### src/rtl/imem_loader_if.sv
// Byte-stream input and instruction-memory write port of the program loader.
// The loader takes the master side; the byte source / memory model takes the slave side.
interface imem_loader_if;
  logic [7:0]  byte_in;
  logic        byte_valid;
  logic        byte_ready;
  logic [31:0] IAddr;
  logic [31:0] IDataIn;
  logic        RW;

  modport master (
    input  byte_in, byte_valid,
    output byte_ready, IAddr, IDataIn, RW
  );

  modport slave (
    output byte_in, byte_valid,
    input  byte_ready, IAddr, IDataIn, RW
  );
endinterface

### src/rtl/imem_loader.sv
// Instruction-memory program loader: packs a byte stream little-endian into
// 32-bit words and writes them to consecutive word addresses from BASE_ADDR.
module imem_loader #(
  parameter logic [31:0] BASE_ADDR = 32'd8,
  parameter int          MAX_WORDS = 175
) (
  input  logic                CLK,
  input  logic                RST,
  input  logic                start,
  input  logic [7:0]          num_words,
  imem_loader_if.master       bus,
  output logic                busy,
  output logic                done,
  output logic                err,
  output logic [7:0]          words_written
);

  typedef enum logic [2:0] {
    IDLE,
    COLLECT,
    WRITE,
    RELEASE,
    FINISH
  } state_e;

  localparam logic [8:0] MAX_W = 9'(MAX_WORDS);

  state_e      state_q, state_d;
  logic [1:0]  k_q, k_d;
  logic [7:0]  n_q, n_d;
  logic [31:0] iaddr_q, iaddr_d;
  logic [31:0] idata_q, idata_d;
  logic        err_q, err_d;
  logic [7:0]  words_q, words_d;
  logic        rw_q, rw_d;
  logic        ready_q, ready_d;
  logic        busy_q, busy_d;
  logic        done_q, done_d;

  // NOTE: every variable assigned here gets a default first, so no path can infer a latch.
  always_comb begin
    state_d = state_q;
    k_d     = k_q;
    n_d     = n_q;
    iaddr_d = iaddr_q;
    idata_d = idata_q;
    err_d   = err_q;
    words_d = words_q;

    case (state_q)
      IDLE: begin
        if (start) begin
          err_d   = 1'b0;
          words_d = 8'd0;
          iaddr_d = BASE_ADDR;
          n_d     = num_words;
          k_d     = 2'd0;
          if ({1'b0, num_words} > MAX_W) begin
            err_d = 1'b1;
          end else if (num_words == 8'd0) begin
            state_d = FINISH;
          end else begin
            state_d = COLLECT;
          end
        end
      end
      COLLECT: begin
        if (bus.byte_valid && ready_q) begin
          idata_d[{k_q, 3'b000} +: 8] = bus.byte_in;
          k_d = k_q + 2'd1;
          if (k_q == 2'd3) begin
            state_d = WRITE;
          end
        end
      end
      WRITE: begin
        words_d = words_q + 8'd1;
        state_d = RELEASE;
      end
      RELEASE: begin
        // words_q already includes the word just written.
        if (words_q == n_q) begin
          state_d = FINISH;
        end else begin
          iaddr_d = iaddr_q + 32'd4;
          k_d     = 2'd0;
          state_d = COLLECT;
        end
      end
      FINISH: begin
        state_d = IDLE;
      end
      default: begin
        state_d = IDLE;
      end
    endcase

    // Outputs are decoded from the next state so they appear registered in the state they describe.
    rw_d    = (state_d == WRITE);
    ready_d = (state_d == COLLECT);
    busy_d  = (state_d != IDLE);
    done_d  = (state_d == FINISH);
  end

  // NOTE: state is updated with non-blocking assignments so all flops sample the same pre-edge values.
  always_ff @(posedge CLK) begin
    if (RST) begin
      state_q <= IDLE;
      k_q     <= 2'd0;
      n_q     <= 8'd0;
      iaddr_q <= BASE_ADDR;
      idata_q <= 32'd0;
      err_q   <= 1'b0;
      words_q <= 8'd0;
      rw_q    <= 1'b0;
      ready_q <= 1'b0;
      busy_q  <= 1'b0;
      done_q  <= 1'b0;
    end else begin
      state_q <= state_d;
      k_q     <= k_d;
      n_q     <= n_d;
      iaddr_q <= iaddr_d;
      idata_q <= idata_d;
      err_q   <= err_d;
      words_q <= words_d;
      rw_q    <= rw_d;
      ready_q <= ready_d;
      busy_q  <= busy_d;
      done_q  <= done_d;
    end
  end

  assign bus.byte_ready = ready_q;
  assign bus.IAddr      = iaddr_q;
  assign bus.IDataIn    = idata_q;
  assign bus.RW         = rw_q;
  assign busy           = busy_q;
  assign done           = done_q;
  assign err            = err_q;
  assign words_written  = words_q;

endmodule

### src/flat_wrapper.sv
// flat-port wrapper written by rule: the top's interface ports become plain ports
module imem_loader_flat 
#(
  parameter logic [31:0] BASE_ADDR = 32'd8,
  parameter int          MAX_WORDS = 175
)
  (CLK, RST, start, num_words, busy, done, err, words_written, bus_byte_in, bus_byte_valid, bus_byte_ready, bus_IAddr, bus_IDataIn, bus_RW);
  imem_loader_if bus_i ();
  input  logic CLK;
  input  logic RST;
  input  logic start;
  input  logic [7:0] num_words;
  output logic busy;
  output logic done;
  output logic err;
  output logic [7:0] words_written;
  input wire logic [$bits(bus_i.byte_in)-1:0] bus_byte_in;
  input wire logic [$bits(bus_i.byte_valid)-1:0] bus_byte_valid;
  output wire logic [$bits(bus_i.byte_ready)-1:0] bus_byte_ready;
  output wire logic [$bits(bus_i.IAddr)-1:0] bus_IAddr;
  output wire logic [$bits(bus_i.IDataIn)-1:0] bus_IDataIn;
  output wire logic [$bits(bus_i.RW)-1:0] bus_RW;
  assign bus_i.byte_in = bus_byte_in;
  assign bus_i.byte_valid = bus_byte_valid;
  assign bus_byte_ready = bus_i.byte_ready;
  assign bus_IAddr = bus_i.IAddr;
  assign bus_IDataIn = bus_i.IDataIn;
  assign bus_RW = bus_i.RW;
  imem_loader #(.BASE_ADDR(BASE_ADDR), .MAX_WORDS(MAX_WORDS)) u_core (.CLK(CLK), .RST(RST), .start(start), .num_words(num_words), .bus(bus_i), .busy(busy), .done(done), .err(err), .words_written(words_written));
endmodule
### config.mk
export PLATFORM = ihp-sg13g2
export DESIGN_NAME = imem_loader_flat
export DESIGN_NICKNAME = d
export VERILOG_FILES = /design/src/rtl/imem_loader_if.sv /design/src/rtl/imem_loader.sv /design/src/flat_wrapper.sv
export SDC_FILE = /design/constraint.sdc
export NUM_CORES = 1
export LEC_CHECK = 0
export BUFFER_PORTS_ARGS = -buffer_cell sg13g2_buf_2
export CAP_MARGIN = 15
export CORE_ASPECT_RATIO = 0.75
export CORE_MARGIN = 25
export CORE_UTILIZATION = 52
export CTS_CLUSTER_DIAMETER = 40
export DETAILED_ROUTE_END_ITERATION = 10
export GPL_ROUTABILITY_DRIVEN = 0
export GPL_TIMING_DRIVEN = 0
export PLACE_DENSITY = 0.82
export SLEW_MARGIN = 20
export SYNTH_ARGS = -nofsm -noshare
export SYNTH_HDL_FRONTEND = slang
export SYNTH_SLANG_ARGS = --single-unit
### constraint.sdc
create_clock -name CLK -period 2.7 [get_ports CLK]
set_clock_uncertainty 0.1 [all_clocks]
set_input_delay 0.54 -clock CLK [delete_from_list [all_inputs] [get_ports CLK]]
set_output_delay 0.54 -clock CLK [all_outputs]
set_load 0.02 [all_outputs]
### ihp-sg13g2_excerpts/config.mk
# Some lines of ihp-sg13g2/config.mk
# A value set with ?= is a default, which the design's own settings replace.
export DONT_USE_CELLS += \
sg13g2_lgcp_1 \
sg13g2_sighold \
sg13g2_slgcp_1 \
sg13g2_dfrbp_2
export CORE_MARGIN ?= 17.5
export PLACE_DENSITY ?= 0.65
export MIN_ROUTING_LAYER    ?= Metal2
export MAX_ROUTING_LAYER    ?= Metal5
### ihp-sg13g2_excerpts/tech.lef
# Some lines of ihp-sg13g2/lef/sg13g2_tech.lef
LAYER Metal1
  TYPE ROUTING ;
  DIRECTION HORIZONTAL ;
  PITCH 0.42 ;
  WIDTH 0.16 ;
END Metal1
LAYER Metal2
  TYPE ROUTING ;
  DIRECTION VERTICAL ;
  PITCH 0.48 ;
  WIDTH 0.20 ;
END Metal2
LAYER Metal3
  TYPE ROUTING ;
  DIRECTION HORIZONTAL ;
  PITCH 0.42 ;
  WIDTH 0.20 ;
END Metal3
LAYER Metal4
  TYPE ROUTING ;
  DIRECTION VERTICAL ;
  PITCH 0.48 ;
  WIDTH 0.20 ;
END Metal4
LAYER Metal5
  TYPE ROUTING ;
  DIRECTION HORIZONTAL ;
  PITCH 0.42 ;
  WIDTH 0.20 ;
END Metal5
# Some lines of ihp-sg13g2/lef/sg13g2_stdcell.lef
SITE CoreSite
  CLASS CORE ;
  SIZE 0.48 BY 3.78 ;
END CoreSite
### ihp-sg13g2_excerpts/setRC.tcl
# Some lines of ihp-sg13g2/setRC.tcl
# kohm/um and pF/um, for estimates until the routed wires are extracted.
set_layer_rc -layer Metal2 -resistance 2.53519E-03 -capacitance 1.69121E-04
set_layer_rc -layer Metal3 -resistance 1.54329E-03 -capacitance 1.82832E-04
set_layer_rc -layer Metal4 -resistance 6.31424E-04 -capacitance 1.66454E-04
set_layer_rc -layer Metal5 -resistance 6.84051E-04 -capacitance 8.57431E-05
set_wire_rc -signal -resistance 2.07259E-03 -capacitance 1.73072E-04
set_wire_rc -clock -resistance 2.48603E-03 -capacitance 1.44812E-04
### ihp-sg13g2_excerpts/cells.lib
/* Excerpt of the cell library that the flow read, with its values unchanged. Cells: for some kinds
   of gate, the type with the most total area after synthesis of the first run. Some cells of the
   worst setup path after synthesis of the first run are included. Delay tables are given for some
   arcs of that path. Further tables are examples, with their first few index points only.
   Everything else is left out. */
/* ihp-sg13g2/lib/sg13g2_stdcell_typ_1p20V_25C.lib */
library (sg13g2_stdcell_typ_1p20V_25C) {
  delay_model : table_lookup;
  capacitive_load_unit (1,pf);
  leakage_power_unit : "1pW";
  time_unit : "1ns";
  voltage_unit : "1V";
  input_threshold_pct_fall : 50;
  input_threshold_pct_rise : 50;
  nom_temperature : 25;
  nom_voltage : 1.2;
  output_threshold_pct_fall : 50;
  output_threshold_pct_rise : 50;
  slew_lower_threshold_pct_fall : 20;
  slew_lower_threshold_pct_rise : 20;
  slew_upper_threshold_pct_fall : 80;
  slew_upper_threshold_pct_rise : 80;
  operating_conditions (sg13g2_stdcell_typ_1p20V_25C) {
    process : 1;
    temperature : 25;
    voltage : 1.2;
  }
  power_lut_template (POWER_7x7ds1) {
    variable_1 : input_transition_time;
    variable_2 : total_output_net_capacitance;
  }
  lu_table_template (TIMING_DELAY_7x7ds1) {
    variable_1 : input_net_transition;
    variable_2 : total_output_net_capacitance;
  }
  power_lut_template (passive_POWER_7x1ds1) {
    variable_1 : input_transition_time;
  }
  cell (sg13g2_a21oi_1) {
    area : 9.072;
    cell_leakage_power : 114.477;
    pin (Y) {
      direction : "output";
      function : "!((A1*A2)+B1)";
      timing () {
        related_pin : "A2";
        timing_sense : negative_unate;
        timing_type : combinational;
        cell_rise (TIMING_DELAY_7x7ds1) {
          index_1 ("0.0186, 0.0966, 0.174, 0.3294, 0.6408, 1.263, 2.5074");
          index_2 ("0.001, 0.0234, 0.039, 0.0648, 0.108, 0.18, 0.3");
          values ( \
            "0.0549455, 0.186451, 0.276798, 0.42621, 0.675843, 1.09195, 1.7847", \
            "0.0831245, 0.219637, 0.310125, 0.459486, 0.709508, 1.12567, 1.81979", \
            "0.100136, 0.247476, 0.338835, 0.488364, 0.738427, 1.15533, 1.84734", \
            "0.12236, 0.296557, 0.393826, 0.546295, 0.796906, 1.21322, 1.90683", \
            "0.149599, 0.375366, 0.487611, 0.654506, 0.914106, 1.33362, 2.02739", \
            "0.180584, 0.486707, 0.627909, 0.826543, 1.11728, 1.56075, 2.26428", \
            "0.221985, 0.635455, 0.826465, 1.08257, 1.43728, 1.94731, 2.70578" \
          );
        }
      }
    }
    pin (A1) {
      direction : "input";
      capacitance : 0.00301392;
    }
    pin (A2) {
      direction : "input";
      capacitance : 0.00304949;
    }
    pin (B1) {
      direction : "input";
      capacitance : 0.00287829;
    }
  }
  cell (sg13g2_buf_4) {
    area : 14.5152;
    pin (X) {
      direction : "output";
      function : "A";
      timing () {
        related_pin : "A";
        timing_sense : positive_unate;
        timing_type : combinational;
        cell_rise (TIMING_DELAY_7x7ds1) {
          index_1 ("0.0186, 0.0966, 0.174, 0.3294, 0.6408, 1.263, 2.5074");
          index_2 ("0.001, 0.0936, 0.156, 0.2592, 0.432, 0.72, 1.2");
          values ( \
            "0.0708627, 0.146472, 0.190494, 0.262318, 0.382614, 0.582578, 0.915767", \
            "0.112562, 0.189354, 0.233147, 0.305124, 0.425221, 0.625319, 0.958699", \
            "0.142069, 0.221334, 0.264958, 0.336668, 0.456993, 0.657009, 0.989728", \
            "0.186016, 0.270647, 0.313167, 0.384914, 0.504516, 0.704125, 1.03711", \
            "0.250398, 0.343617, 0.387176, 0.458528, 0.576566, 0.774763, 1.10751", \
            "0.343592, 0.452729, 0.497676, 0.567669, 0.685707, 0.882699, 1.21466", \
            "0.476174, 0.609273, 0.659483, 0.731131, 0.84833, 1.04444, 1.3752" \
          );
        }
      }
    }
    pin (A) {
      direction : "input";
      capacitance : 0.00370215;
    }
  }
  cell (sg13g2_dfrbpq_1) {
    area : 48.9888;
    cell_leakage_power : 510.516;
    pin (Q) {
      direction : "output";
      function : "IQ";
    }
    pin (CLK) {
      direction : "input";
      capacitance : 0.00276968;
      internal_power () {
        rise_power (passive_POWER_7x1ds1) {
          index_1 ("0.0186, 0.0966, 0.174");
          values ( \
            "0.0110468, 0.0106605, 0.0106869" \
          );
        }
      }
    }
    pin (D) {
      direction : "input";
      capacitance : 0.00141962;
    }
    pin (RESET_B) {
      direction : "input";
      capacitance : 0.00508666;
    }
    ff (IQ,IQN) {
      clear : "RESET_B'";
      clocked_on : "CLK";
      next_state : "D";
    }
  }
  cell (sg13g2_nand2_1) {
    area : 7.2576;
    cell_leakage_power : 81.2456;
    pin (Y) {
      direction : "output";
      function : "!(A*B)";
      internal_power () {
        related_pin : "B";
        rise_power (POWER_7x7ds1) {
          index_1 ("0.0186, 0.0966, 0.174");
          index_2 ("0.001, 0.0234, 0.039");
          values ( \
            "0.00191815, 0.00206323, 0.00203896", \
            "0.00176814, 0.00192937, 0.00193448", \
            "0.00188254, 0.00186873, 0.00190522" \
          );
        }
      }
    }
    pin (A) {
      direction : "input";
      capacitance : 0.00288593;
    }
    pin (B) {
      direction : "input";
      capacitance : 0.00297812;
    }
  }
  cell (sg13g2_xor2_1) {
    area : 14.5152;
    cell_leakage_power : 184.817;
    pin (X) {
      direction : "output";
      function : "(A^B)";
    }
    pin (A) {
      direction : "input";
      capacitance : 0.00574527;
    }
    pin (B) {
      direction : "input";
      capacitance : 0.00513561;
    }
  }
}
The excerpt's cells in the synthesized netlist of the first run --
Instances and area:
- dfrbpq_1 | count 87, area of all instances 4262.0 um^2
- nand2_1 | count 94, area of all instances 682.2 um^2
- a21oi_1 | count 70, area of all instances 635.0 um^2
- xor2_1 | count 25, area of all instances 362.9 um^2
- buf_4 | count 7, area of all instances 101.6 um^2
- other types (34) | count 193, area of all instances 1876.1 um^2
- total | count 476, area of all instances 7919.8 um^2

Cell delays on the worst setup path before layout of the first run --
OpenSTA, ideal clock, no wires.
Start of the path: kind input port to flip-flop, input arrival 0.5400 ns
Arc by arc:
- nand2b_1 | arc B -> Y, edges rise -> fall, input transition 0.0000 ns, fanout 3, load 0.0082 pF, cell delay 0.0618 ns
- o21ai_1 | arc A2 -> Y, edges fall -> rise, input transition 0.0618 ns, fanout 1, load 0.0023 pF, cell delay 0.0841 ns
- nor2b_1 | arc B_N -> Y, edges rise -> rise, input transition 0.0660 ns, fanout 1, load 0.0039 pF, cell delay 0.1091 ns
- buf_4 | arc A -> X, edges rise -> rise, input transition 0.0649 ns, fanout 10, load 0.0347 pF, cell delay 0.1234 ns
- nand3_1 | arc C -> Y, edges rise -> fall, input transition 0.0525 ns, fanout 1, load 0.0026 pF, cell delay 0.0780 ns
- buf_2 | arc A -> X, edges fall -> fall, input transition 0.0539 ns, fanout 9, load 0.0269 pF, cell delay 0.1126 ns
- or3_2 | arc C -> X, edges fall -> fall, input transition 0.0539 ns, fanout 1, load 0.0030 pF, cell delay 0.1646 ns
- a21oi_1 | arc A2 -> Y, edges fall -> rise, input transition 0.0424 ns, fanout 1, load 0.0014 pF, cell delay 0.0660 ns
End of the path: arrival 1.3396 ns, required time 2.4736 ns, path slack 1.1340 ns

==> summary by stage, run 1 <==
Run status
The flow ran to the end, but the final reports show violations. The final reports fail on fanout limit.

Synthesis
Synthesis produced 476 cells. The dominant register cell in the synthesized netlist is dfrbpq_1. Sorting the synthesized cells by area gives the leading types as dfrbpq_1 (54%), nand2_1 (8.6%), a21oi_1 (8.0%).

The largest area contributor in the synthesized netlist is dfrbpq_1. Counting flops and latches in the post-synthesis netlist gives 87. The total of warnings raised by yosys is 1. The portion of synthesized cell area occupied by the leading cell type is 0.538. Dividing the synthesized area by the synthesized cell count gives 16.6 um^2. The leading cell type by number of instances after synthesis is nand2_1.

The mapped cell area is 7920 um^2. The count of different cell masters after synthesis is 39. The share of the Yosys chip area taken by registers is 0.538. The commonest cells after synthesis are nand2_1 (94), dfrbpq_1 (87), a21oi_1 (70).

Timing
Setup violations remaining at the end of the flow were counted as 0. Dividing the final minimum period by the clock period gives 0.688. The final critical path time including I/O delays and setup is 1860 ps. Adding up every negative setup slack in the final design gives 0 ps. The number of failing hold endpoints at the final stage is 0.

Setup repair after global routing left no endpoint under its margin. The achievable clock frequency is 538 MHz. At the pin with the least slew margin, the transition time is 310 ps. The number of slew-limit violations in the final report was 0. The number of max-fanout violations in the final report was 1. Headroom to the max-slew limit came out at 0.877.

Global routing
The number of antenna violations at the first check in global routing is 0. Across every metal layer, demand over resource in global routing totals 0.0818. The number of global-route vias before repair came to 3,970.

The largest net degree at the start of global routing is 17. The first global-routing pass estimated 27,600 um of wire. After global routing the overflow that remains totals 0.

Routing
The count of nets left with antenna violations once routing finished came out at 0. The final routed wirelength across all metal layers is 18,000 um. Dividing the detail-routed wire length by the instance count gives 25.7 um. The remaining routing DRC violations is 0.

The number of design-rule violations left by the first detailed-router iteration is 295. The via-per-instance ratio is 5.56. The first detailed-routing pass took 5 iterations. The number of vias in the routed layout is 3,906.

Placed design
The HPWL after detailed placement is 14,300 um. The port buffer count is 93. The placement-stage cell area is 9550 um^2.

Clocking
The cts-stage hold buffer count is 0. The clock net in this run drives a total of 87 sinks. The buffer type at the clock tree root is buf_8. The number of levels in the clock H-tree is 4.

Clock-pin slew was measured on the worst setup and hold paths at 30 ps. The TritonCTS clock tree is built. The clock latency reported for the late side of the worst-skew pair is 300 ps.

Buffers added to address setup during post-CTS repair amount to 0. The total clock buffers created by CTS is 17. The total of cells resized after clock tree synthesis is 0. The clock tree buffer depth is 2.

Layout
In the final layout, the share of cells above drive strength 1 is 0.193. The count of nets after finishing is 716. The total non-filler cell area in the finished layout is 10,300 um^2. The area growth from synthesis to layout is 30.6%. Measured on the finished design, the core utilization comes to 0.716. 0 antenna diodes ended up in the layout.

Worst setup path
The endpoint of the worst register-to-register path is u_core.bus.IAddr[23]$_SDFFE_PP0P_. The critical path is of the input port to register type. The largest fanout on the critical path is 8. Across all register-to-register paths, the minimum setup slack is 870 ps. The worst register-to-register path begins at u_core.state_q[0]$_SDFF_PP0_. The worst setup path is launched from an input port. The worst reg-to-reg path cell count is 11. The required time of the worst setup path is 2760 ps. STA classifies the critical path endpoint as a register.

For the worst setup path, the data arrival time is 1920 ps.

Die
The number of primary I/O pins is 97. In this run the core area contains 27 standard-cell rows. The region available for standard cell placement spans 14,500 um^2. The number of tap cells added at floorplan is 0. The floorplan step set the die height to 157 um. Measured along the x axis, the die boundary spans 193 um.

The die footprint is 30,200 um^2. For this configuration, the core starts out at a cell density of 0.548.

Min path
Counting instances, the worst hold path has a depth of 2. The worst hold path endpoint is u_core.bus.IDataIn[23]$_SDFFE_PP0P_. The worst hold path begins at u_core.bus.IDataIn[23]$_SDFFE_PP0P_. The type of the most critical hold path is register to register.

Power
The worst-case IR drop observed on VDD is 3.91 mV. The power per unit of standard cell area is 308 nW/um^2. The analysis attributes to cell leakage a power of 318 nW.

Job
Across the run, the number of max-cap violations was 0.
## layout by cell type (no fill, tap or decap), types with 2 or more instances in the layout
master	instances
buf_2	99
nand2_1	94
dfrbpq_1	87
tiehi	87
a21oi_1	70
buf_1	43
nor2_1	34
xor2_1	25
nand4_1	21
inv_1	17
buf_16	16
nand3_1	15
o21ai_1	13
and2_1	10
nand2b_1	8
buf_4	7
nor2b_1	7
and4_1	5
or3_1	5
nor3_1	4
nor4_1	4
nand3b_1	3
nor4_2	3
and3_1	3
buf_8	3
a21o_1	3
mux2_1	2
or2_1	2
tielo	2
## flip-flops by register name, summed over array words and instances (netlist names)
name / flops
u_core.state_q: 3
u_core.n_q: 8
u_core.busy: 1
u_core.err: 1
u_core.bus.RW: 1
u_core.bus.IAddr: 30
u_core.k_q: 2
u_core.bus.byte_ready: 1
u_core.bus.IDataIn: 32
u_core.words_written: 8
## cell type report
class | count | area (um^2)
Inverter | 8 | 43.5
Buffer | 37 | 363
Multi-Input combinational cell | 342 | 3240
Fill cell | 678 | 4110
Clock buffer | 17 | 749
Clock inverter | 9 | 49.0
Sequential cell | 87 | 4260
Tie cell | 89 | 646
Timing Repair Buffer | 114 | 996
## worst max-delay path: stages
cell and delay (ps):
buf_2 60, nand2b_1 100, o21ai_1 100, nor2b_1 120
buf_4 100, buf_1 180, buf_4 160, buf_1 180
nand4_1 170, xor2_1 130, nor2_1 80
## how the worst max path moves through the flow
stage,depth (start not counted),end,slack [ps],from
5_1_grt,11,u_core.bus.IAddr[23]$_SDFFE_PP0P_,730,start
3_5_place_dp,11,u_core.bus.IAddr[23]$_SDFFE_PP0P_,590,start
2_1_floorplan,8,u_core.bus.IAddr[16]$_SDFFE_PP0P_,1130,start
6_report,11,u_core.bus.IAddr[23]$_SDFFE_PP0P_,840,start
3_3_place_gp,9,u_core.bus.IAddr[16]$_SDFFE_PP0P_,960,start
4_1_cts,11,u_core.bus.IAddr[23]$_SDFFE_PP0P_,870,start
## through the flow
step / setup WS [ps] / power, mW / std cells / hold slack [ps]
finish: 842 / 3.18 / 703 / 198
global route: 729 / 3.26 / 703 / 211
CTS: 872 / 3.20 / 703 / 201
detailed placement: 586 / 1.90 / 677 / 192
global placement: 963 / 1.89 / 656 / 186
floorplan: 1130 / 1.85 / 563 / 188
## metal layers
metal	vias to the layer above	routed length, um	track usage
Metal5	-	14	0
Metal4	2	764	0.00120
Metal3	130	7760	0.125
Metal2	1731	9510	0.212
Metal1	2043	-	-
## logic make-up (layout without fill, tap and decap cells)
group	Yosys count	in the layout	synth area share
mux	3	3	0.00710
flops	87	87	0.538
xor+xnor	26	26	0.0477
buf+inv	45	185	0.0513
other cells	2	89	0.00183
simple gates	224	224	0.249
compound gates	89	89	0.105
## report_power, final
group          switching (mW)  total [mW]  internal, mW
Combinational          0.0809       0.119        0.0376
Clock                   0.404        1.30         0.896
Sequential            0.00585        1.77          1.76
(Power assumes the default switching activity.)
==> run 2, diff against run 1 <==
Clock period 2.7 ns to 1.8 ns, I/O delays scaled along.
==> summary by stage, run 2 (synthesized netlist as in run 1, its figures left out) <==
Clocking
The total clock buffers created by CTS is 17 (unchanged). The number of clock sinks came to 87 (unchanged). The cts-stage hold buffer count was 0 (unchanged). The clock latency reported for the late side of the worst-skew pair is 290 ps (about the same).

The clock tree buffer depth came to 2 (unchanged). The TritonCTS clock tree is built. In this run the clock root is driven by a buf_8. The number of levels in the clock H-tree is 4 (unchanged). The clock-pin slew of the registers on the worst-case setup and hold paths is 30 ps (about the same).

Layout
The count of nets after finishing was 718 (+0.28%). The most frequent standard cell in the layout excluding fill and tap cells is buf_2. The library cells used most frequently in the layout, excluding fill and tap cells, are buf_2 (101), nand2_1 (94), dfrbpq_1 (87), tiehi (87), a21oi_1 (70). The area growth from synthesis to layout is 30.9%.

The share of cells above drive strength 1 is 0.196 (+0.00229). The number of flip-flops under the largest register name came to 32 (unchanged). The total non-filler cell area in the finished layout is 10,400 um^2 (+0.18%). The number of antenna repair diodes was 0 (unchanged).

Die
The number of tap cells added at floorplan is 0 (unchanged). The die footprint is 30,200 um^2 (unchanged). The die width came to 193 um (unchanged). The area of the core is 14,500 um^2 (unchanged). The number of primary I/O pins was 97 (unchanged). The site row count is 27 (unchanged). The chip height is 157 um (unchanged).

The effective utilization at floorplan is 0.548 (unchanged).

Timing
The worst-margin pin slew is 309 ps (-0.941 ps). The worst relative slew slack is 0.877 (about the same). The hold slack is 136 ps (-61.2 ps). Based on the critical path, the design can be clocked at up to 599 MHz. The fraction of the cycle the final worst path needs is 0.928. The final count of negative-setup-slack endpoints is 0 (unchanged).

Setup repair after global routing left no endpoint under its margin. The number of slew-limit violations in the final report is 0 (unchanged). The number of max-fanout violations in the final report is 1 (unchanged). The number of failing hold endpoints at the final stage is 0 (unchanged). The final critical path time including I/O delays and setup is 1670 ps.

Worst setup path
The kind of cell adding the most delay to the critical path is buffers and inverters. The longest individual stage delay on the worst path came to 170 ps (about the same). The critical path class is register to register. The worst path arrival time is 1730 ps (-190 ps). The cell with the most instances on the worst path is buf_4. The largest individual stage delay along the critical path comes from the cell dfrbpq_1. STA classifies the critical path startpoint as a register.

Traced cell by cell, the critical path runs through buf_4, nand2b_1, o21ai_1, nor2b_1, buf_4, buf_2, buf_4, buf_2, nand4_1, xor2_1, nor2_1. The largest fanout on the critical path is 8 (unchanged). The required time of the worst setup path was 1860 ps (-900 ps). The critical path endpoint category is a register. The total buffers and inverters traversed by the critical path was 5 (unchanged).

Run status
The flow ran to the end, but the final reports show violations. The checks that failed: fanout limit.

Routing
The remaining routing DRC violations was 0 (unchanged). The via-per-instance ratio came to 5.53 (-0.41%). The routed wire length per instance was 25.7 um (about the same).

The number of vias in the routed layout is 3,901 (-0.13%). The number of design-rule violations left by the first detailed-router iteration is 313 (+6.1%). The final routed wirelength across all metal layers is 18,100 um (+0.25%). The remaining number of nets flagged by the antenna check after routing was 0 (unchanged).

The detailed-router iteration count before antenna repair is 5 (unchanged).

Global routing
The global-route usage over all layers is 0.0818 (about the same). The global-route wire length before repair was 27,600 um (about the same). The largest net degree at the start of global routing was 17 (unchanged).

The number of antenna violations at the first check in global routing is 0 (unchanged). The aggregate global routing overflow is 0 (unchanged). The number of global-route vias before repair came to 3,969 (-0.025%).

Power
The total power consumption of the routed design is 4.78 mW (+50%). The power per unit of standard cell area is 461 nW/um^2 (+50%). The leakage power total is 317 nW (-0.39%).

The maximum vdd ir drop is 5.83 mV (+49%).

Placed design
The detailed-placement wirelength estimate is 14,300 um (unchanged). The port buffer count is 93 (unchanged). The placement-stage cell area is 9550 um^2 (unchanged).

Min path
The min-delay analysis places its worst path in the category input port to register.

Job
The reported max-cap violation count is 0 (unchanged).
-- run 2: cell types whose count changed in the layout (fill, tap and decap cells not counted), sizes merged --
| cell | before | now |
|---|---|---|
| buf | 168 | 170 |
-- run 2: layer usage --
layer,GRT usage,share of wire,vias up,routed length (um)
Metal5,0,0,-,0
Metal4,0.00120,0.041,0,733
Metal3,0.124,0.43,127,7740
Metal2,0.212,0.53,1731,9620
Metal1,-,-,2043,-
-- run 2: final timing paths --
kind                                            start                             endpoint  slack (ps)  cells past startpoint
setup / recovery         u_core.state_q[0]$_SDFF_PP0_    u_core.bus.IAddr[23]$_SDFFE_PP0P_         130                     11
hold / removal                                    RST         u_core.state_q[2]$_SDFF_PP0_         140                      2
setup reg to reg         u_core.state_q[0]$_SDFF_PP0_    u_core.bus.IAddr[23]$_SDFFE_PP0P_         130                     11
hold reg to reg   u_core.bus.IDataIn[23]$_SDFFE_PP0P_  u_core.bus.IDataIn[23]$_SDFFE_PP0P_         200                      2
-- run 2: layout make-up --
class / instances / area [um^2]
Sequential cell: 87 / 4260
Fill cell: 677 / 4090
Multi-Input combinational cell: 342 / 3240
Timing Repair Buffer: 116 / 1010
Clock buffer: 17 / 749
Tie cell: 89 / 646
Buffer: 37 / 363
Clock inverter: 9 / 49.0
Inverter: 8 / 43.5
-- run 2: repair_timing --
action	CTS	global route
setup buffers	0	2
endpoints found under the setup margin	2	6
gates resized for setup	1	1
pin swaps	0	2
endpoints found under the hold margin	0	0
-- run 2: metrics by stage --
step	util	worst slack [ps]	setup TNS [ps]	instances
2_1_floorplan	-	298	0	563
3_3_place_gp	0.650	219	0	656
3_5_place_dp	0.661	-134	-833	677
4_1_cts	0.716	78.8	0	703
5_1_grt	0.717	5.33	0	705
6_report	0.717	130	0	705
-- run 2: where the power goes --
group | internal (mW) | switching, mW
clock network | 1.34 | 0.605
registers | 2.64 | 0.00869
logic | 0.0583 | 0.122
total | 4.04 | 0.736
==> run 3, diff against run 2 <==
Settings changed: PLACE_DENSITY 0.82 to 0.86, SLEW_MARGIN 20 to 0.
==> summary by stage, run 3 (synthesized netlist as in run 1, its figures left out) <==
Power
The leakage power total was 316 nW (about the same). The maximum vdd ir drop is 4.04 mV (-31%). The power per unit of standard cell area came to 457 nW/um^2 (-0.90%).

Die
The site row count is 27 (unchanged). The die width was 193 um (unchanged). The die footprint is 30,200 um^2 (unchanged).

The area of the core came to 14,500 um^2 (unchanged). The number of tap cells added at floorplan is 0 (unchanged). The effective utilization at floorplan is 0.548 (unchanged). The chip height was 157 um (unchanged).

The number of primary I/O pins was 97 (unchanged).

Worst setup path
Tracing the worst setup path back leads to its startpoint at u_core.state_q[0]$_SDFF_PP0_. The worst reg-to-reg path cell count is 11 (unchanged). The launch instance of the worst register-to-register path is u_core.state_q[0]$_SDFF_PP0_. In this run the critical register-to-register path is captured at u_core.bus.IAddr[23]$_SDFFE_PP0P_. The worst path arrival time is 1760 ps (+30 ps). The sort of element at the start of the critical path is a register. The worst setup path is captured at a register. The worst setup slack for register-to-register paths is 110 ps (-20 ps). By startpoint and endpoint, the worst setup path is classified as register to register. The largest fanout on the critical path is 8 (unchanged). The required time of the worst setup path is 1860 ps (about the same).

Timing
The worst setup margin is 107 ps (-22.2 ps). The fraction of the cycle the final worst path needs is 0.940 (+0.0123). The hold slack is 146 ps (+9.20 ps).

The number of failing hold endpoints at the final stage is 0 (unchanged). The worst-margin pin slew is 296 ps (-13.0 ps). The number of max-fanout violations in the final report was 1 (unchanged). The final critical path time including I/O delays and setup is 1690 ps (+22.2 ps). The number of slew-limit violations in the final report is 0 (unchanged).

The final count of negative-setup-slack endpoints is 0 (unchanged). The achievable clock frequency is 591 MHz (-1.3%). The worst relative slew slack is 0.882 (+0.00517).

Routing
The via-per-instance ratio is 5.72 (+3.3%). The remaining routing DRC violations is 0 (unchanged). The detailed-routed wire length on Metal4 came to 1290 um (+76%). The number of design-rule violations left by the first detailed-router iteration was 402 (+28%). The Metal3 wirelength from detailed routing came to 7850 um (+1.4%). The detailed-router iteration count before antenna repair came to 4 (-1). The number of vias in the routed layout is 4,075 (+4.5%). The final routed wirelength across all metal layers is 19,000 um (+4.9%).

The length of routed wiring on Metal2 was 9820 um (+2.1%). The remaining number of nets flagged by the antenna check after routing is 0 (unchanged). The routed wire length per instance is 26.6 um (+3.7%).

The top layer used by detailed routing is Metal5.

Layout
The share of cells above drive strength 1 came to 0.205 (+0.00902). The count of nets after finishing came to 726 (+1.1%). The utilization of the core after routing is 0.726 (+0.00854). The number of flip-flops under the largest register name was 32 (unchanged). The most frequent standard cell in the layout excluding fill and tap cells is buf_2. The final non-filler cell total is 713 (+1.1%). The total of fill cells in the finished design came to 658 (-2.8%). In the layout the commonest cells are buf_2 (97), nand2_1 (94), tiehi (87), dfrbpq_1 (82), a21oi_1 (70).

The area growth from synthesis to layout is 32.4%. The number of antenna repair diodes was 0 (unchanged).

Placed design
The placement-stage worst setup slack was -163 ps (-29.0 ps). The detailed-placement wirelength estimate is 14,700 um (+2.4%). The cell count after placement is 677 (unchanged). The port buffer count came to 93 (unchanged).

Clocking
The root buffer cell chosen for the clock tree is buf_8. The number of clock sinks came to 87 (unchanged). The clock-pin slew of the registers on the worst-case setup and hold paths is 30 ps (about the same).

The number of levels in the clock H-tree is 4 (unchanged). The total clock buffers created by CTS is 17 (unchanged). The clock tree buffer depth was 2 (unchanged). The clock latency reported for the late side of the worst-skew pair was 290 ps (about the same). The cts-stage hold buffer count was 0 (unchanged). The TritonCTS clock tree is built.

Global routing
The number of global-route vias before repair is 4,054 (+2.1%). The number of antenna violations at the first check in global routing is 0 (unchanged). The aggregate global routing overflow is 0 (unchanged). The global-route usage over all layers is 0.0859 (+0.00410). The global-route wire length before repair was 28,600 um (+3.9%). The largest net degree at the start of global routing came to 17 (unchanged).

Run status
The flow ran to the end, but the final reports show violations. The checks that failed: fanout limit.

Min path
For hold timing, the worst endpoint is u_core.n_q[0]$_SDFFE_PP0P_. The instance count along the most critical hold path came to 3 (+1). The startpoint identified for the worst hold timing path is num_words[0]. The type of the most critical hold path is input port to register.

Job
The reported max-cap violation count was 0 (unchanged).
## run 3: cell count changes in the layout (fill, tap and decap cells not counted), sizes merged
cell / previous run / this run
buf: 170 / 178
## run 3: worst max path at each step
stage,end,slack (ps),cells after the start
after floorplan,u_core.bus.IAddr[31]$_SDFFE_PP0P_,300,8
after global placement,u_core.bus.IAddr[31]$_SDFFE_PP0P_,220,7
after detailed placement,u_core.bus.IAddr[23]$_SDFFE_PP0P_,-160,11
after CTS,u_core.bus.IAddr[12]$_SDFFE_PP0P_,-4,15
after global routing,u_core.bus.IAddr[24]$_SDFFE_PP0P_,-8,12
final,u_core.bus.IAddr[23]$_SDFFE_PP0P_,110,11
## run 3: layout make-up
class	instances	area [um^2]	area share
Tie cell	89	646	0.0616
Inverter	8	43.5	0.00415
Timing Repair Buffer	126	1120	0.107
Buffer	35	359	0.0343
Sequential cell	87	4270	0.407
Clock buffer	17	749	0.0715
Clock inverter	9	49.0	0.00467
Multi-Input combinational cell	342	3250	0.310
## run 3: metrics by stage
stage                     setup TNS (ps)  power (mW)  area [um^2]
after floorplan                        0        2.77         8550
after global placement                 0        2.83         9390
after detailed placement           -1100        2.84         9550
after CTS                          -3.59        4.81        10400
after global routing               -12.0        4.92        10500
final                                  0        4.79        10500
## run 3: critical path, stage by stage, from the launching register on
cell	delay, ps
dfrbpq_1	170
buf_4	80
nand2b_2	130
o21ai_1	140
nor2b_2	140
buf_4	100
buf_4	120
buf_4	110
buf_2	130
nand4_1	150
xor2_1	130
nor2_1	70
## run 3: per-layer routing
metal | vias up | track usage
Metal1 | 2055 | -
Metal2 | 1839 | 0.222
Metal3 | 179 | 0.127
Metal4 | 2 | 0.00587
Metal5 | - | 0
## run 3: where the power goes
part,internal (mW),switching [mW]
clock,1.34,0.614
combinational,0.0605,0.124
sequential,2.64,0.00778
total,4.05,0.746
## run 3: timing repair
action                                  4_1_cts  5_1_grt
setup buffers                                 6        7
pin swaps                                     2        7
endpoints found under the setup margin        8       15
gates resized for setup                       6       13
